===== config.mk =====
export PLATFORM = asap7
export DESIGN_NAME = load_store_unit
export DESIGN_NICKNAME = d
export VERILOG_FILES = /design/src/rtl/load_store_unit.sv
export SDC_FILE = /design/constraint.sdc
export NUM_CORES = 1
export LEC_CHECK = 0
export BUFFER_PORTS_ARGS = -buffer_cell BUFx2_ASAP7_75t_R
export CORE_UTILIZATION = 35
export CORNER = TC
export CTS_CLUSTER_DIAMETER = 8
export DETAILED_ROUTE_END_ITERATION = 12
export PLACE_DENSITY = 0.57
export SYNTH_ARGS = -nofsm -noshare
export SYNTH_HDL_FRONTEND = slang
export SYNTH_SLANG_ARGS = --single-unit

===== constraint.sdc =====
# times in ps, capacitances in fF
create_clock -name clk -period 470 [get_ports clk]
set_input_delay 23.5 -clock clk [delete_from_list [all_inputs] [get_ports clk]]
set_output_delay 23.5 -clock clk [all_outputs]
set_load 5 [all_outputs]

===== src/rtl/load_store_unit.sv =====
`default_nettype none
// ============================================================================
// Module      : load_store_unit
// Description : Single-outstanding load/store unit with byte-lane alignment,
//               load sign/zero extension, alignment checks and bus timeout.
// Revision    : 1.0 - initial release
// ============================================================================
module load_store_unit #(
    parameter int XLEN    = 64,
    parameter int ADDR_W  = 32,
    parameter int TIMEOUT = 255
) (
    input  logic                clk,
    input  logic                rst_n,
    input  logic                req_valid,
    output logic                req_ready,
    input  logic                req_write,
    input  logic [2:0]          req_type,
    input  logic [ADDR_W-1:0]   req_addr,
    input  logic [XLEN-1:0]     req_wdata,
    output logic                resp_valid,
    output logic [XLEN-1:0]     resp_rdata,
    output logic [1:0]          resp_err,
    output logic                stall,
    output logic                mem_req,
    output logic                mem_we,
    output logic [ADDR_W-1:0]   mem_addr,
    output logic [XLEN/8-1:0]   mem_be,
    output logic [XLEN-1:0]     mem_wdata,
    input  logic                mem_ack,
    input  logic [XLEN-1:0]     mem_rdata
);

    localparam int         c_BEW      = XLEN / 8;
    localparam int         c_OFFW     = $clog2(c_BEW);
    localparam logic [7:0] c_TMO_LAST = 8'(TIMEOUT - 1);

    localparam logic [1:0] c_IDLE = 2'd0;
    localparam logic [1:0] c_BUSY = 2'd1;
    localparam logic [1:0] c_RESP = 2'd2;

    localparam logic [1:0] c_ERR_OK    = 2'b00;
    localparam logic [1:0] c_ERR_ALIGN = 2'b01;
    localparam logic [1:0] c_ERR_TMO   = 2'b10;
    localparam logic [1:0] c_ERR_TYPE  = 2'b11;

    logic [1:0]          r_state;
    logic [7:0]          r_cnt;
    logic [2:0]          r_type;
    logic [c_OFFW-1:0]   r_off;
    logic                r_write;
    logic                r_reqReady;
    logic                r_stall;
    logic                r_respValid;
    logic [XLEN-1:0]     r_respRdata;
    logic [1:0]          r_respErr;
    logic                r_memReq;
    logic                r_memWe;
    logic [ADDR_W-1:0]   r_memAddr;
    logic [c_BEW-1:0]    r_memBe;
    logic [XLEN-1:0]     r_memWdata;

    logic [c_OFFW-1:0]   w_off;
    logic                w_illegal;
    logic                w_misaligned;
    logic [7:0]          w_beBase;
    logic [c_BEW-1:0]    w_be;
    logic [XLEN-1:0]     w_wdata;
    logic [ADDR_W-1:0]   w_alignedAddr;
    logic [63:0]         w_lane;
    logic                w_sx;
    logic [63:0]         w_ext;

    assign w_off         = req_addr[c_OFFW-1:0];
    assign w_illegal     = (req_type == 3'b111) ||
                           ((XLEN == 32) && ((req_type == 3'b011) || (req_type == 3'b110)));
    assign w_be          = w_beBase[c_BEW-1:0] << w_off;
    assign w_wdata       = req_wdata << {w_off, 3'b000};
    assign w_alignedAddr = {req_addr[ADDR_W-1:c_OFFW], {c_OFFW{1'b0}}};

    // Access size comes from funct3[1:0]; funct3[2] marks the unsigned loads.
    always_comb begin
        w_misaligned = 1'b0;
        w_beBase     = 8'h01;
        case (req_type[1:0])
            2'd1: begin w_misaligned = req_addr[0];      w_beBase = 8'h03; end
            2'd2: begin w_misaligned = |req_addr[1:0];   w_beBase = 8'h0F; end
            2'd3: begin w_misaligned = |req_addr[2:0];   w_beBase = 8'hFF; end
            default: begin w_misaligned = 1'b0;          w_beBase = 8'h01; end
        endcase
    end

    assign w_lane = 64'(mem_rdata >> {r_off, 3'b000});
    assign w_sx   = ~r_type[2];

    always_comb begin
        w_ext = w_lane;
        case (r_type[1:0])
            2'd0:    w_ext = {{56{w_sx & w_lane[7]}},  w_lane[7:0]};
            2'd1:    w_ext = {{48{w_sx & w_lane[15]}}, w_lane[15:0]};
            2'd2:    w_ext = {{32{w_sx & w_lane[31]}}, w_lane[31:0]};
            default: w_ext = w_lane;
        endcase
    end

    always_ff @(posedge clk) begin
        if (!rst_n) begin
            r_state     <= c_IDLE;
            r_cnt       <= '0;
            r_type      <= '0;
            r_off       <= '0;
            r_write     <= 1'b0;
            r_reqReady  <= 1'b0;
            r_stall     <= 1'b0;
            r_respValid <= 1'b0;
            r_respRdata <= '0;
            r_respErr   <= c_ERR_OK;
            r_memReq    <= 1'b0;
            r_memWe     <= 1'b0;
            r_memAddr   <= '0;
            r_memBe     <= '0;
            r_memWdata  <= '0;
        end else begin
            case (r_state)
                c_IDLE: begin
                    r_respValid <= 1'b0;
                    r_reqReady  <= 1'b1;
                    r_stall     <= 1'b0;
                    if (req_valid && r_reqReady) begin
                        r_type     <= req_type;
                        r_off      <= w_off;
                        r_write    <= req_write;
                        r_cnt      <= '0;
                        r_reqReady <= 1'b0;
                        r_stall    <= 1'b1;
                        if (w_illegal || w_misaligned) begin
                            r_state     <= c_RESP;
                            r_respValid <= 1'b1;
                            r_respRdata <= '0;
                            r_respErr   <= w_illegal ? c_ERR_TYPE : c_ERR_ALIGN;
                        end else begin
                            r_state    <= c_BUSY;
                            r_memReq   <= 1'b1;
                            r_memWe    <= req_write;
                            r_memAddr  <= w_alignedAddr;
                            r_memBe    <= w_be;
                            r_memWdata <= w_wdata;
                        end
                    end
                end
                c_BUSY: begin
                    // An ack on the final timeout cycle still completes normally.
                    if (mem_ack || (r_cnt == c_TMO_LAST)) begin
                        r_state     <= c_RESP;
                        r_respValid <= 1'b1;
                        r_respErr   <= mem_ack ? c_ERR_OK : c_ERR_TMO;
                        r_respRdata <= (mem_ack && !r_write) ? w_ext[XLEN-1:0] : '0;
                        r_memReq    <= 1'b0;
                        r_memWe     <= 1'b0;
                        r_memAddr   <= '0;
                        r_memBe     <= '0;
                        r_memWdata  <= '0;
                    end else begin
                        r_cnt <= r_cnt + 8'd1;
                    end
                end
                c_RESP: begin
                    r_state     <= c_IDLE;
                    r_respValid <= 1'b0;
                    r_reqReady  <= 1'b1;
                    r_stall     <= 1'b0;
                end
                default: begin
                    r_state <= c_IDLE;
                end
            endcase
        end
    end

    assign req_ready  = r_reqReady;
    assign stall      = r_stall;
    assign resp_valid = r_respValid;
    assign resp_rdata = r_respRdata;
    assign resp_err   = r_respErr;
    assign mem_req    = r_memReq;
    assign mem_we     = r_memWe;
    assign mem_addr   = r_memAddr;
    assign mem_be     = r_memBe;
    assign mem_wdata  = r_memWdata;

endmodule
`default_nettype wire


Yosys cells after proc, flatten, opt, wreduce, memory -nomap -nowiden --
Index checks and enable logic that the tools add are counted.
Word-level totals: bits in registers 192, input bits 168, output and inout bits 175
Cells by class: $add $sub $neg 1, equality and inequality tests 14, shift operators 3, muxes and demuxes 48, bitwise gates (word level) 4, reduce and logical (&&, ||, !) cells 18
Operator list (count):
- two-way mux 64 bit | 7
- case mux 64 bit (2 select lines) | 2
- case mux 64 bit (3 select lines) | 1
- two-way mux 32 bit | 3
- case mux 32 bit (2 select lines) | 1
- left shift 64 x 6 -> 64 bit | 1
- >> shifter 64 x 6 -> 64 bit | 1
- two-way mux 8 bit | 5
- case mux 8 bit (2 select lines) | 2
- case mux 8 bit (3 select lines) | 1
- two-way mux 2 bit | 8
- two-way mux 1 bit | 10
- inequality test 2 bit (second input constant) | 5
- adder 8 x 1 -> 8 bit (second input constant) | 1
- equality test 2 bit (second input constant) | 4
- equality test 8 bit (second input constant) | 1
- case mux 1 bit (2 select lines) | 4
- case mux 2 bit (2 select lines) | 2
- AND reduction 4 bit | 2
- left shift 8 x 3 -> 8 bit | 1
- equality test 2 x 1 -> 1 bit (second input constant) | 3
- case mux 1 bit (3 select lines) | 2
- AND reduction 2 bit | 3
- logical NOT 2 bit | 2
- other kinds (11) | 16

Longest topological paths before layout --
Gate-level depths: netlist of the first run.
word-level depth 6, depth in mapped cells 10, gate-level depth less buffers 6

Worst setup path after synthesis of the first run --
OpenSTA, ideal clock, no wires.
path type register to register, start reg r_cnt[1], end reg r_memWdata[10] (netlist: mem_wdata[10]), setup time 17.9 ps, arrival time 308.5 ps, setup slack 143.5 ps, cell stages (with the launch flop) 9, clock period less this slack 326.5 ps, cell sequence DFFHQNx1 OR4x1 OR4x1 AO221x2 AOI21x1 BUFx3 BUFx3 AND3x1 OA21x2
Between the ends: word-level cells in the longest chain between the ends 4
RTL lines:
- from (decl) | line 48 | logic [7:0] r_cnt;
- from (signal assigned) | line 164 | r_cnt <= r_cnt + 8'd1;
- equality test 8 bit | line 153 | if (mem_ack || (r_cnt == c_TMO_LAST)) begin
- logical OR 1 bit | line 153
- inequality test 2 bit (no line)
- AND reduction 4 bit (no line)
- to (signal assigned) | line 147 | r_memWdata <= w_wdata;
- to (decl) | line 61 | logic [XLEN-1:0] r_memWdata;
Every way passes these cells. A chain may end at the register's enable or synchronous reset.

Worst setup path in the final report of the first run --
start reg r_cnt[1], end reg r_memBe[0] (netlist: mem_be[0])
Between the ends: word-level cells in the longest chain between the ends 4
RTL lines:
- equality test 8 bit | line 153
- logical OR 1 bit | line 153
- inequality test 2 bit (no line)
- AND reduction 4 bit (no line)
- to (signal assigned) | line 146 | r_memBe <= w_be;
- to (decl) | line 60 | logic [c_BEW-1:0] r_memBe;
Every way passes these cells.

==> results.yml, run 1 <==
floorplanning:
  chipHeight_um: 24.79
  die_area_um2: 614.5
  start_util: 0.3525
  core_area_um2: 515.6
  io_pins: 343
  die_w_um: 24.79
  std_cell_rows: 84
setup_path:
  cp_common_cell: "OR4x1"
  cp-start-kind: "flop"
  slowest_stage: "AO21x2"
  critical_path_required_ps: 544
  arrival_ps: 471
  worstPathCellList: "OR4x1, OR4x1, AO221x2, AO21x2, BUFx6f, OR2x2, OA211x2"
  criticalPathCategory: "flop to flop"
  critPathMaxStageDelay_ps: 63
  path_max_fanout: 42
  critPathCaptureType: "flop"
sta:
  hold_violations: 0
  tightest_slew_ps: 208.2
  rsz0062_at_grt: "no"
  period_share: 0.8466
  slew_headroom: 0.3494
  finalMaxSlewViolations: 0
  setup_tns_ps: 0
  max_freq_ghz: 2.513
  clock-skew-final_ps: 6.451
  period_minus_slack_ps: 397.9
  setup_violations: 0
global_routing:
  grt_pass1_vias: 14240
  grt_overflow: 0
  grt_pass1_wl_um: 8307
  track_usage: 0.1096
  grt_max_degree: 92
routing:
  ant_nets: 0
  routed_via_density: 7.636
  m2Wirelength_um: 2226
  initialDrtViolationCount: 459
  wl_m3_um: 2643
  firstDrtPassIters: 4
  post_drt_wl_per_cell_um: 2.701
  route.m4.wl_um: 515
  remaining_drc_errors: 0
  routed_wl_um: 5663
  via_count: 16010
cts:
  clockRootBuffer: "BUFx8"
  clk_pin_slew_ps: 14
  postCtsSetupBuffers: 0
  cts_resized: 0
  cts_tree: "built"
  clock_latency_ps: 82
  holdBufCountCts: 84
  cts_inserted_buffers: 17
  cts.sinks: 189
  ctsHtreeMaxLevel: 4
  clock_path_buffers: 2
layout:
  nets: 2085
  area_delta_synth_final_pct: 19.15
  antenna_cells: 0
  final_common_cell: "BUFx2"
  layout_common_cells: "BUFx2, AND2x2, INVx1"
  drive_gt1_frac: 0.4764
  instances_no_fill: 2097
worst_hold_path:
  hold_class: "primary input to flop"
synthesis:
  synth-seq-cells: 189
  synth_seq_area_share: 0.3032
  netlist_instances: 1597
  syn-cell-area_um2: 181.8
  avgSynthCellArea_um2: 0.1138
  ys_warn_count: 1
  synth.distinct_cells: 31
  synth_top_area_cell: "DFFHQNx1"
  yosys.area.top_type_share: 0.3032
  ys_top_cells_by_area: "DFFHQNx1, AND2x2, OA211x2"
job:
  maxCapViolations: 0
placed_design:
  globalplace.congestion: 0.5858
  place_inst: 1980
  port-buffer-count: 339
  dp_hpwl_um: 4213
pwr:
  power_density_nw_per_um2: 6509
  p_leak_uw: 0.2077
  irDropWorstVdd_uv: 2372
run_status:
  outcome: "completed"
[synthesized netlist by cell type, drive strengths merged]
library cell  number
AND2             236
AND3              66
AND4               6
AO21              96
AO211              8
AO22              79
AO221              8
AO32              58
AOI21             59
AOI211             8
AOI22              1
BUF              149
DFFHQN           189
INV              229
NAND2             98
NOR2              11
OA21              78
OA211             96
OAI21             25
OAI22              1
OR2               11
OR3               43
OR4               37
TIELO              1
XNOR2              1
XOR2               3
[worst max-delay path: cells and delay by family, from the launching register on]
kind	cells	cell delay [ps]
and+or+nand+nor	3	126
AOI/OAI and AO/OA	3	143
DFF	1	63
buffers and inverters	1	51
[cell families (layout without fill, tap and decap cells)]
group           after synthesis  count (layout)  share of synthesized area
compound gates              517             517                     0.3260
xor+xnor                      4               4                   0.003529
buf+inv                     378             708                     0.1191
flops                       189             189                     0.3032
other cells                   1               3                  0.0002406
simple gates                508             508                     0.2479
[final timing paths]
check                        end           start  cells past startpoint  slack [ps]
setup / recovery       mem_be[0]        r_cnt[1]                      7          72
hold / removal        resp_valid       req_valid                      5           6
setup reg to reg       mem_be[0]        r_cnt[1]                      7          72
hold reg to reg   resp_rdata[13]  resp_rdata[13]                      2          66
[cell type report]
type / count / area, µm²
fillers: 2653 / 299.0
multi-input cells: 1029 / 105.0
flip-flops and latches: 189 / 55.16
repair buffers: 448 / 33.32
inverters: 229 / 10.05
clock buffers: 27 / 7.480
well taps: 168 / 4.899
clock inverters: 4 / 0.5832
tie cells: 3 / 0.1312
[per-layer routing]
| metal | vias to the layer above | share of wire | track usage |
|---|---|---|---|
| M7 | - | 0 | 0 |
| M6 | 0 | 0 | 0 |
| M5 | 0 | 0.049 | 0.03646 |
| M4 | 276 | 0.091 | 0.03747 |
| M3 | 971 | 0.47 | 0.2116 |
| M2 | 8669 | 0.39 | 0.2492 |
| M1 | 6096 | - | - |
[state kept, by name, summed over array words and instances, names as in the netlist]
register    cells
mem_addr       29
mem_be          8
mem_req         1
mem_wdata      64
mem_we          1
r_cnt           8
r_off           3
r_state         2
r_type          3
r_write         1
req_ready       1
resp_err        2
resp_rdata     64
resp_valid      1
stall           1
[report_power, final]
group	internal [µW]	leakage, µW	switching, µW
clock	340	0.0121	203
combinational	164	0.154	198
sequential	498	0.0417	5.83
total	1000	0.208	407
[per-stage QoR]
step	area, µm²	hold slack [ps]	worst slack (ps)	util	power (µW)
floorplan	181.9	42.90	143.5	-	796.5
global route	216.6	2.525	57.84	0.4200	1447
CTS	216.4	0.4069	65.90	0.4197	1414
finish	216.6	5.639	72.11	0.4200	1410
global placement	202.2	62.15	75.71	0.3922	865.5
detailed placement	202.2	62.25	71.87	0.3922	865.8
Note: power is estimated with default switching activity, not from simulation.
==> inputs of run 2 (changes only) <==
Clock period 470 ps to 370 ps, I/O delays scaled along.
==> run 2 against run 1 <==
Effect of this change:
- sequential power rose by 27%
- clock skew increased by 3.0 ps
- critical path depth unchanged
- worst setup slack got worse by 64 ps
- global-route usage is 0.10 points higher
- largest power group is now registers
==> results.yml, run 2 (synthesis gave the netlist of run 1 again) <==
setup_path:
  worst-path-buf-inv: 1
  critical_path_required_ps: 444
  cp-start-kind: "flop"
  path_max_fanout: 13
  criticalPathCategory: "flop to flop"
  critPathMaxStageDelay_ps: 64
  arrival_ps: 436
  slowest_stage: "DFFHQNx1"
  cp_common_cell: "OR4x1"
  cp_top_family: "simple AND/OR/NAND/NOR gates"
  critPathCaptureType: "flop"
  worstPathCellList: "OR4x1, OR4x1, AO221x2, AO21x2, BUFx3, AND2x2, AO21x1"
floorplanning:
  start_util: 0.3525
  chipHeight_um: 24.79
  die_area_um2: 614.5
  core_area_um2: 515.6
  die_w_um: 24.79
  std_cell_rows: 84
  io_pins: 343
pwr:
  power_density_nw_per_um2: 7870
  p_leak_uw: 0.2115
  irDropWorstVdd_uv: 2798
routing:
  remaining_drc_errors: 0
  m2Wirelength_um: 2203
  wl_m3_um: 2671
  initialDrtViolationCount: 421
  post_drt_wl_per_cell_um: 2.680
  routed_via_density: 7.558
  routed_wl_um: 5695
  firstDrtPassIters: 5
  via_count: 16060
  route.m4.wl_um: 535
  ant_nets: 0
job:
  maxCapViolations: 0
cts:
  cts.sinks: 189
  clock_latency_ps: 85
  postCtsSetupBuffers: 0
  ctsHtreeMaxLevel: 4
  clock_path_buffers: 2
  cts_tree: "built"
  cts_inserted_buffers: 17
  clk_pin_slew_ps: 14
  clockRootBuffer: "BUFx8"
layout:
  layout_common_cells: "BUFx2, AND2x2, INVx1"
  drive_gt1_frac: 0.4839
  area_delta_synth_final_pct: 20.36
  final_util: 0.4243
  nets: 2112
  antenna_cells: 0
  final_cell_area_um2: 218.8
  final_common_cell: "BUFx2"
placed_design:
  globalplace.congestion: 0.5797
  dp_hpwl_um: 4234
  port-buffer-count: 339
  dpl_cell_area_um2: 204.7
sta:
  setup_tns_ps: 0
  clock-skew-final_ps: 9.404
  setup_violations: 0
  rsz0062_at_grt: "no"
  finalMaxSlewViolations: 0
  period_share: 0.9779
  period_minus_slack_ps: 361.8
  slew_headroom: 0.3501
  max_freq_ghz: 2.764
  tightest_slew_ps: 208.0
  hold_violations: 0
run_status:
  outcome: "completed"
global_routing:
  grt_pass1_wl_um: 8370
  grt_pass1_vias: 14710
  grt_overflow: 0
  track_usage: 0.1106
  grt_max_degree: 183
worst_hold_path:
  hold_class: "primary input to flop"
-- run 2: cell count changes in the layout (fill, tap and decap cells not counted), sizes merged --
cell,delta
CKINVDC,+1
INV,+5
BUF,+22
-- run 2: power breakdown --
group | switching (µW) | leakage, µW | internal [µW]
sequential | 6.77 | 0.0417 | 633
clock | 268 | 0.0103 | 345
combinational | 255 | 0.160 | 215
total | 529 | 0.212 | 1190
-- run 2: final timing paths --
check              start  depth (start not counted)            end  slack (ps)
min          req_type[1]                          3      r_type[1]           6
max             r_cnt[1]                          7  resp_rdata[9]           8
max reg2reg     r_cnt[1]                          7  resp_rdata[9]           8
min reg2reg     r_cnt[6]                          2       r_cnt[6]          66
-- run 2: final cells by class --
class / count / area (µm²)
tie cells: 3 / 0.1312
multi-input cells: 1029 / 105.0
repair buffers: 475 / 36.35
well taps: 168 / 4.899
fillers: 2664 / 296.8
inverters: 229 / 10.05
flip-flops and latches: 189 / 55.16
clock inverters: 10 / 1.385
clock buffers: 22 / 5.847
-- run 2: repair_timing --
action,4_1_cts,5_1_grt
endpoints found under the setup margin,0,3
endpoints found under the hold margin,58,1
resized for setup,0,1
hold buffers,93,1
-- run 2: metrics by stage --
| step | hold slack, ps | worst slack (ps) | instances | power (µW) |
|---|---|---|---|---|
| after floorplan | 37.90 | 43.54 | 1599 | 1012 |
| after CTS | 1.126 | 13.03 | 2124 | 1727 |
| after global placement | 56.88 | 21.08 | 1999 | 1105 |
| after detailed placement | 57.13 | 17.62 | 1999 | 1107 |
| final | 5.896 | 8.184 | 2125 | 1722 |
| after global routing | 0.01630 | 1.280 | 2125 | 1770 |
-- run 2: worst register-to-register path, delay by kind of cell, from the launching register on --
family | cells | stage delay (ps)
simple gates | 3 | 135
compound gates | 3 | 117
flops | 1 | 64
buf+inv | 1 | 40
-- run 2: metal layers --
layer	share of wire	track usage
M7	0	0
M6	0	0
M5	0.050	0.03929
M4	0.094	0.03583
M3	0.47	0.2150
M2	0.39	0.2495
==> inputs of run 3 (changes only) <==
Settings changed: REMOVE_ABC_BUFFERS from default to 1.
==> run 3 against run 2 <==
Effect of this change:
- utilization increased by 0.20 points
- first-iteration DRC count fell by 0.95%
- final cell count grew 0.38%
- non-clock buffer count is 9 higher
- routed wire length shrank 2.8%
- critical endpoint is now mem_addr[22]
- largest power group is now the clock network
==> results.yml, run 3 (synthesis gave the netlist of run 1 again) <==
setup_path:
  r2r-end: "mem_addr[22]"
  cp_common_cell: "OR4x1"
  critPathMaxStageDelay_ps: 57
  cp-start-kind: "flop"
  rr_startpoint: "r_cnt[3]"
  path_max_fanout: 58
  arrival_ps: 439
  criticalPathCategory: "flop to flop"
  r2r_setup_slack_ps: 6
  worst-path-buf-inv: 1
  cp_top_family: "compound AO/OA/AOI/OAI gates"
  critPathCaptureType: "flop"
  worstPathCellList: "OR4x1, OR4x1, AO221x2, AO21x2, BUFx10, AO22x1, AND2x2"
  critical_path_required_ps: 445
  slowest_stage: "DFFHQNx1"
  rr_worst_depth: 7
cts:
  clk_pin_slew_ps: 14
  cts_tree: "built"
  clock_path_buffers: 2
  ctsHtreeMaxLevel: 4
  clockRootBuffer: "BUFx8"
  clock_latency_ps: 84
  cts_inserted_buffers: 17
  cts.sinks: 189
sta:
  hold_violations: 0
  setup_violations: 0
  clock-skew-final_ps: 8.341
  timing.final.ws_setup_ps: 5.864
  period_share: 0.9842
  setup_tns_ps: 0
  finalMaxSlewViolations: 0
  period_minus_slack_ps: 364.1
  max_freq_ghz: 2.746
  slew_headroom: 0.5741
  tightest_slew_ps: 136.3
  fin_hold_ws_ps: 4.665
  rsz0062_at_grt: "no"
run_status:
  outcome: "completed"
layout:
  nets: 2121
  final_cell_area_um2: 219.8
  final_common_cell: "BUFx2"
  antenna_cells: 0
  drive_gt1_frac: 0.4860
  area_delta_synth_final_pct: 20.91
  layout_common_cells: "BUFx2, AND2x2, INVx1"
routing:
  initialDrtViolationCount: 417
  post_drt_wl_per_cell_um: 2.595
  ant_nets: 0
  via_count: 16240
  routed_via_density: 7.613
  routed_wl_um: 5536
  firstDrtPassIters: 4
  remaining_drc_errors: 0
worst_hold_path:
  hold_class: "primary input to flop"
  hp-start: "req_wdata[8]"
  hold_end: "mem_wdata[8]"
  whs_path_depth: 4
pwr:
  p_leak_uw: 0.2144
  irDropWorstVdd_uv: 2948
  power_density_nw_per_um2: 8049
  total_power_uw: 1769
floorplanning:
  die_w_um: 24.79
  die_area_um2: 614.5
  start_util: 0.3525
  io_pins: 343
  core_area_um2: 515.6
  std_cell_rows: 84
  chipHeight_um: 24.79
placed_design:
  globalplace.congestion: 0.5808
  dpl_cell_area_um2: 205.3
  dp_hpwl_um: 4005
  port-buffer-count: 339
  preCtsSetupSlack_ps: 11.48
global_routing:
  grt_overflow: 0
  grt_max_degree: 109
  grt_pass1_wl_um: 8152
  grt_pass1_vias: 14430
  track_usage: 0.1066
job:
  maxCapViolations: 0
==> run 3: per-layer routing <==
metal  up-vias  wire length [µm]  track usage
M1        6168                 -            -
M2        8773              2130       0.2409
M3        1123              2519       0.2006
M4         170               718      0.05343
M5           2               158      0.02672
M6           2                 0            0
M7           -                 9            0
==> run 3: final cells by class <==
type / count / area [µm²]
Inverter: 229 / 10.05
Tap cell: 168 / 4.899
Clock buffer: 22 / 6.576
Timing Repair Buffer: 484 / 37.14
Clock inverter: 9 / 0.8748
Tie cell: 3 / 0.1312
Multi-Input combinational cell: 1029 / 105.0
Fill cell: 2678 / 295.8
Sequential cell: 189 / 55.16
==> run 3: tightest hold or removal path: cells and delay by family <==
kind                   cells  cell delay (ps)
AND/OR/NAND/NOR            1               18
AO/OA/AOI/OAI              2               45
buffers and inverters      1               17
==> run 3: how the worst max path moves through the flow <==
stage | startpoint | to | slack [ps] | cells past startpoint
2_1_floorplan | r_off[1] | resp_rdata[32] | -480 | 6
3_3_place_gp | r_cnt[3] | mem_be[0] | 16 | 7
3_5_place_dp | r_cnt[3] | mem_be[0] | 11 | 7
4_1_cts | r_cnt[3] | mem_be[0] | 5 | 7
5_1_grt | r_cnt[3] | mem_be[0] | 0.1 | 7
6_report | r_cnt[3] | mem_addr[22] | 6 | 7
==> run 3: what timing repair did <==
action,in CTS,in global routing
hold buffers,88,0
hold endpoints to repair,64,0
gates resized for setup,0,1
setup endpoints to repair,0,68
setup buffers,0,6
==> run 3: per-stage QoR <==
stage	utilization	cells
3_5_place_dp	0.3982	2008
6_report	0.4263	2133
2_1_floorplan	-	1450
5_1_grt	0.4263	2133
3_3_place_gp	0.3982	2008
4_1_cts	0.4251	2127
==> run 3: power breakdown <==
group	internal [µW]	switching, µW	total (µW)	leakage [µW]
combinational	216	248	464	0.161
sequential	632	7.52	640	0.0417
clock	392	273	665	0.0114
total	1240	529	1770	0.214
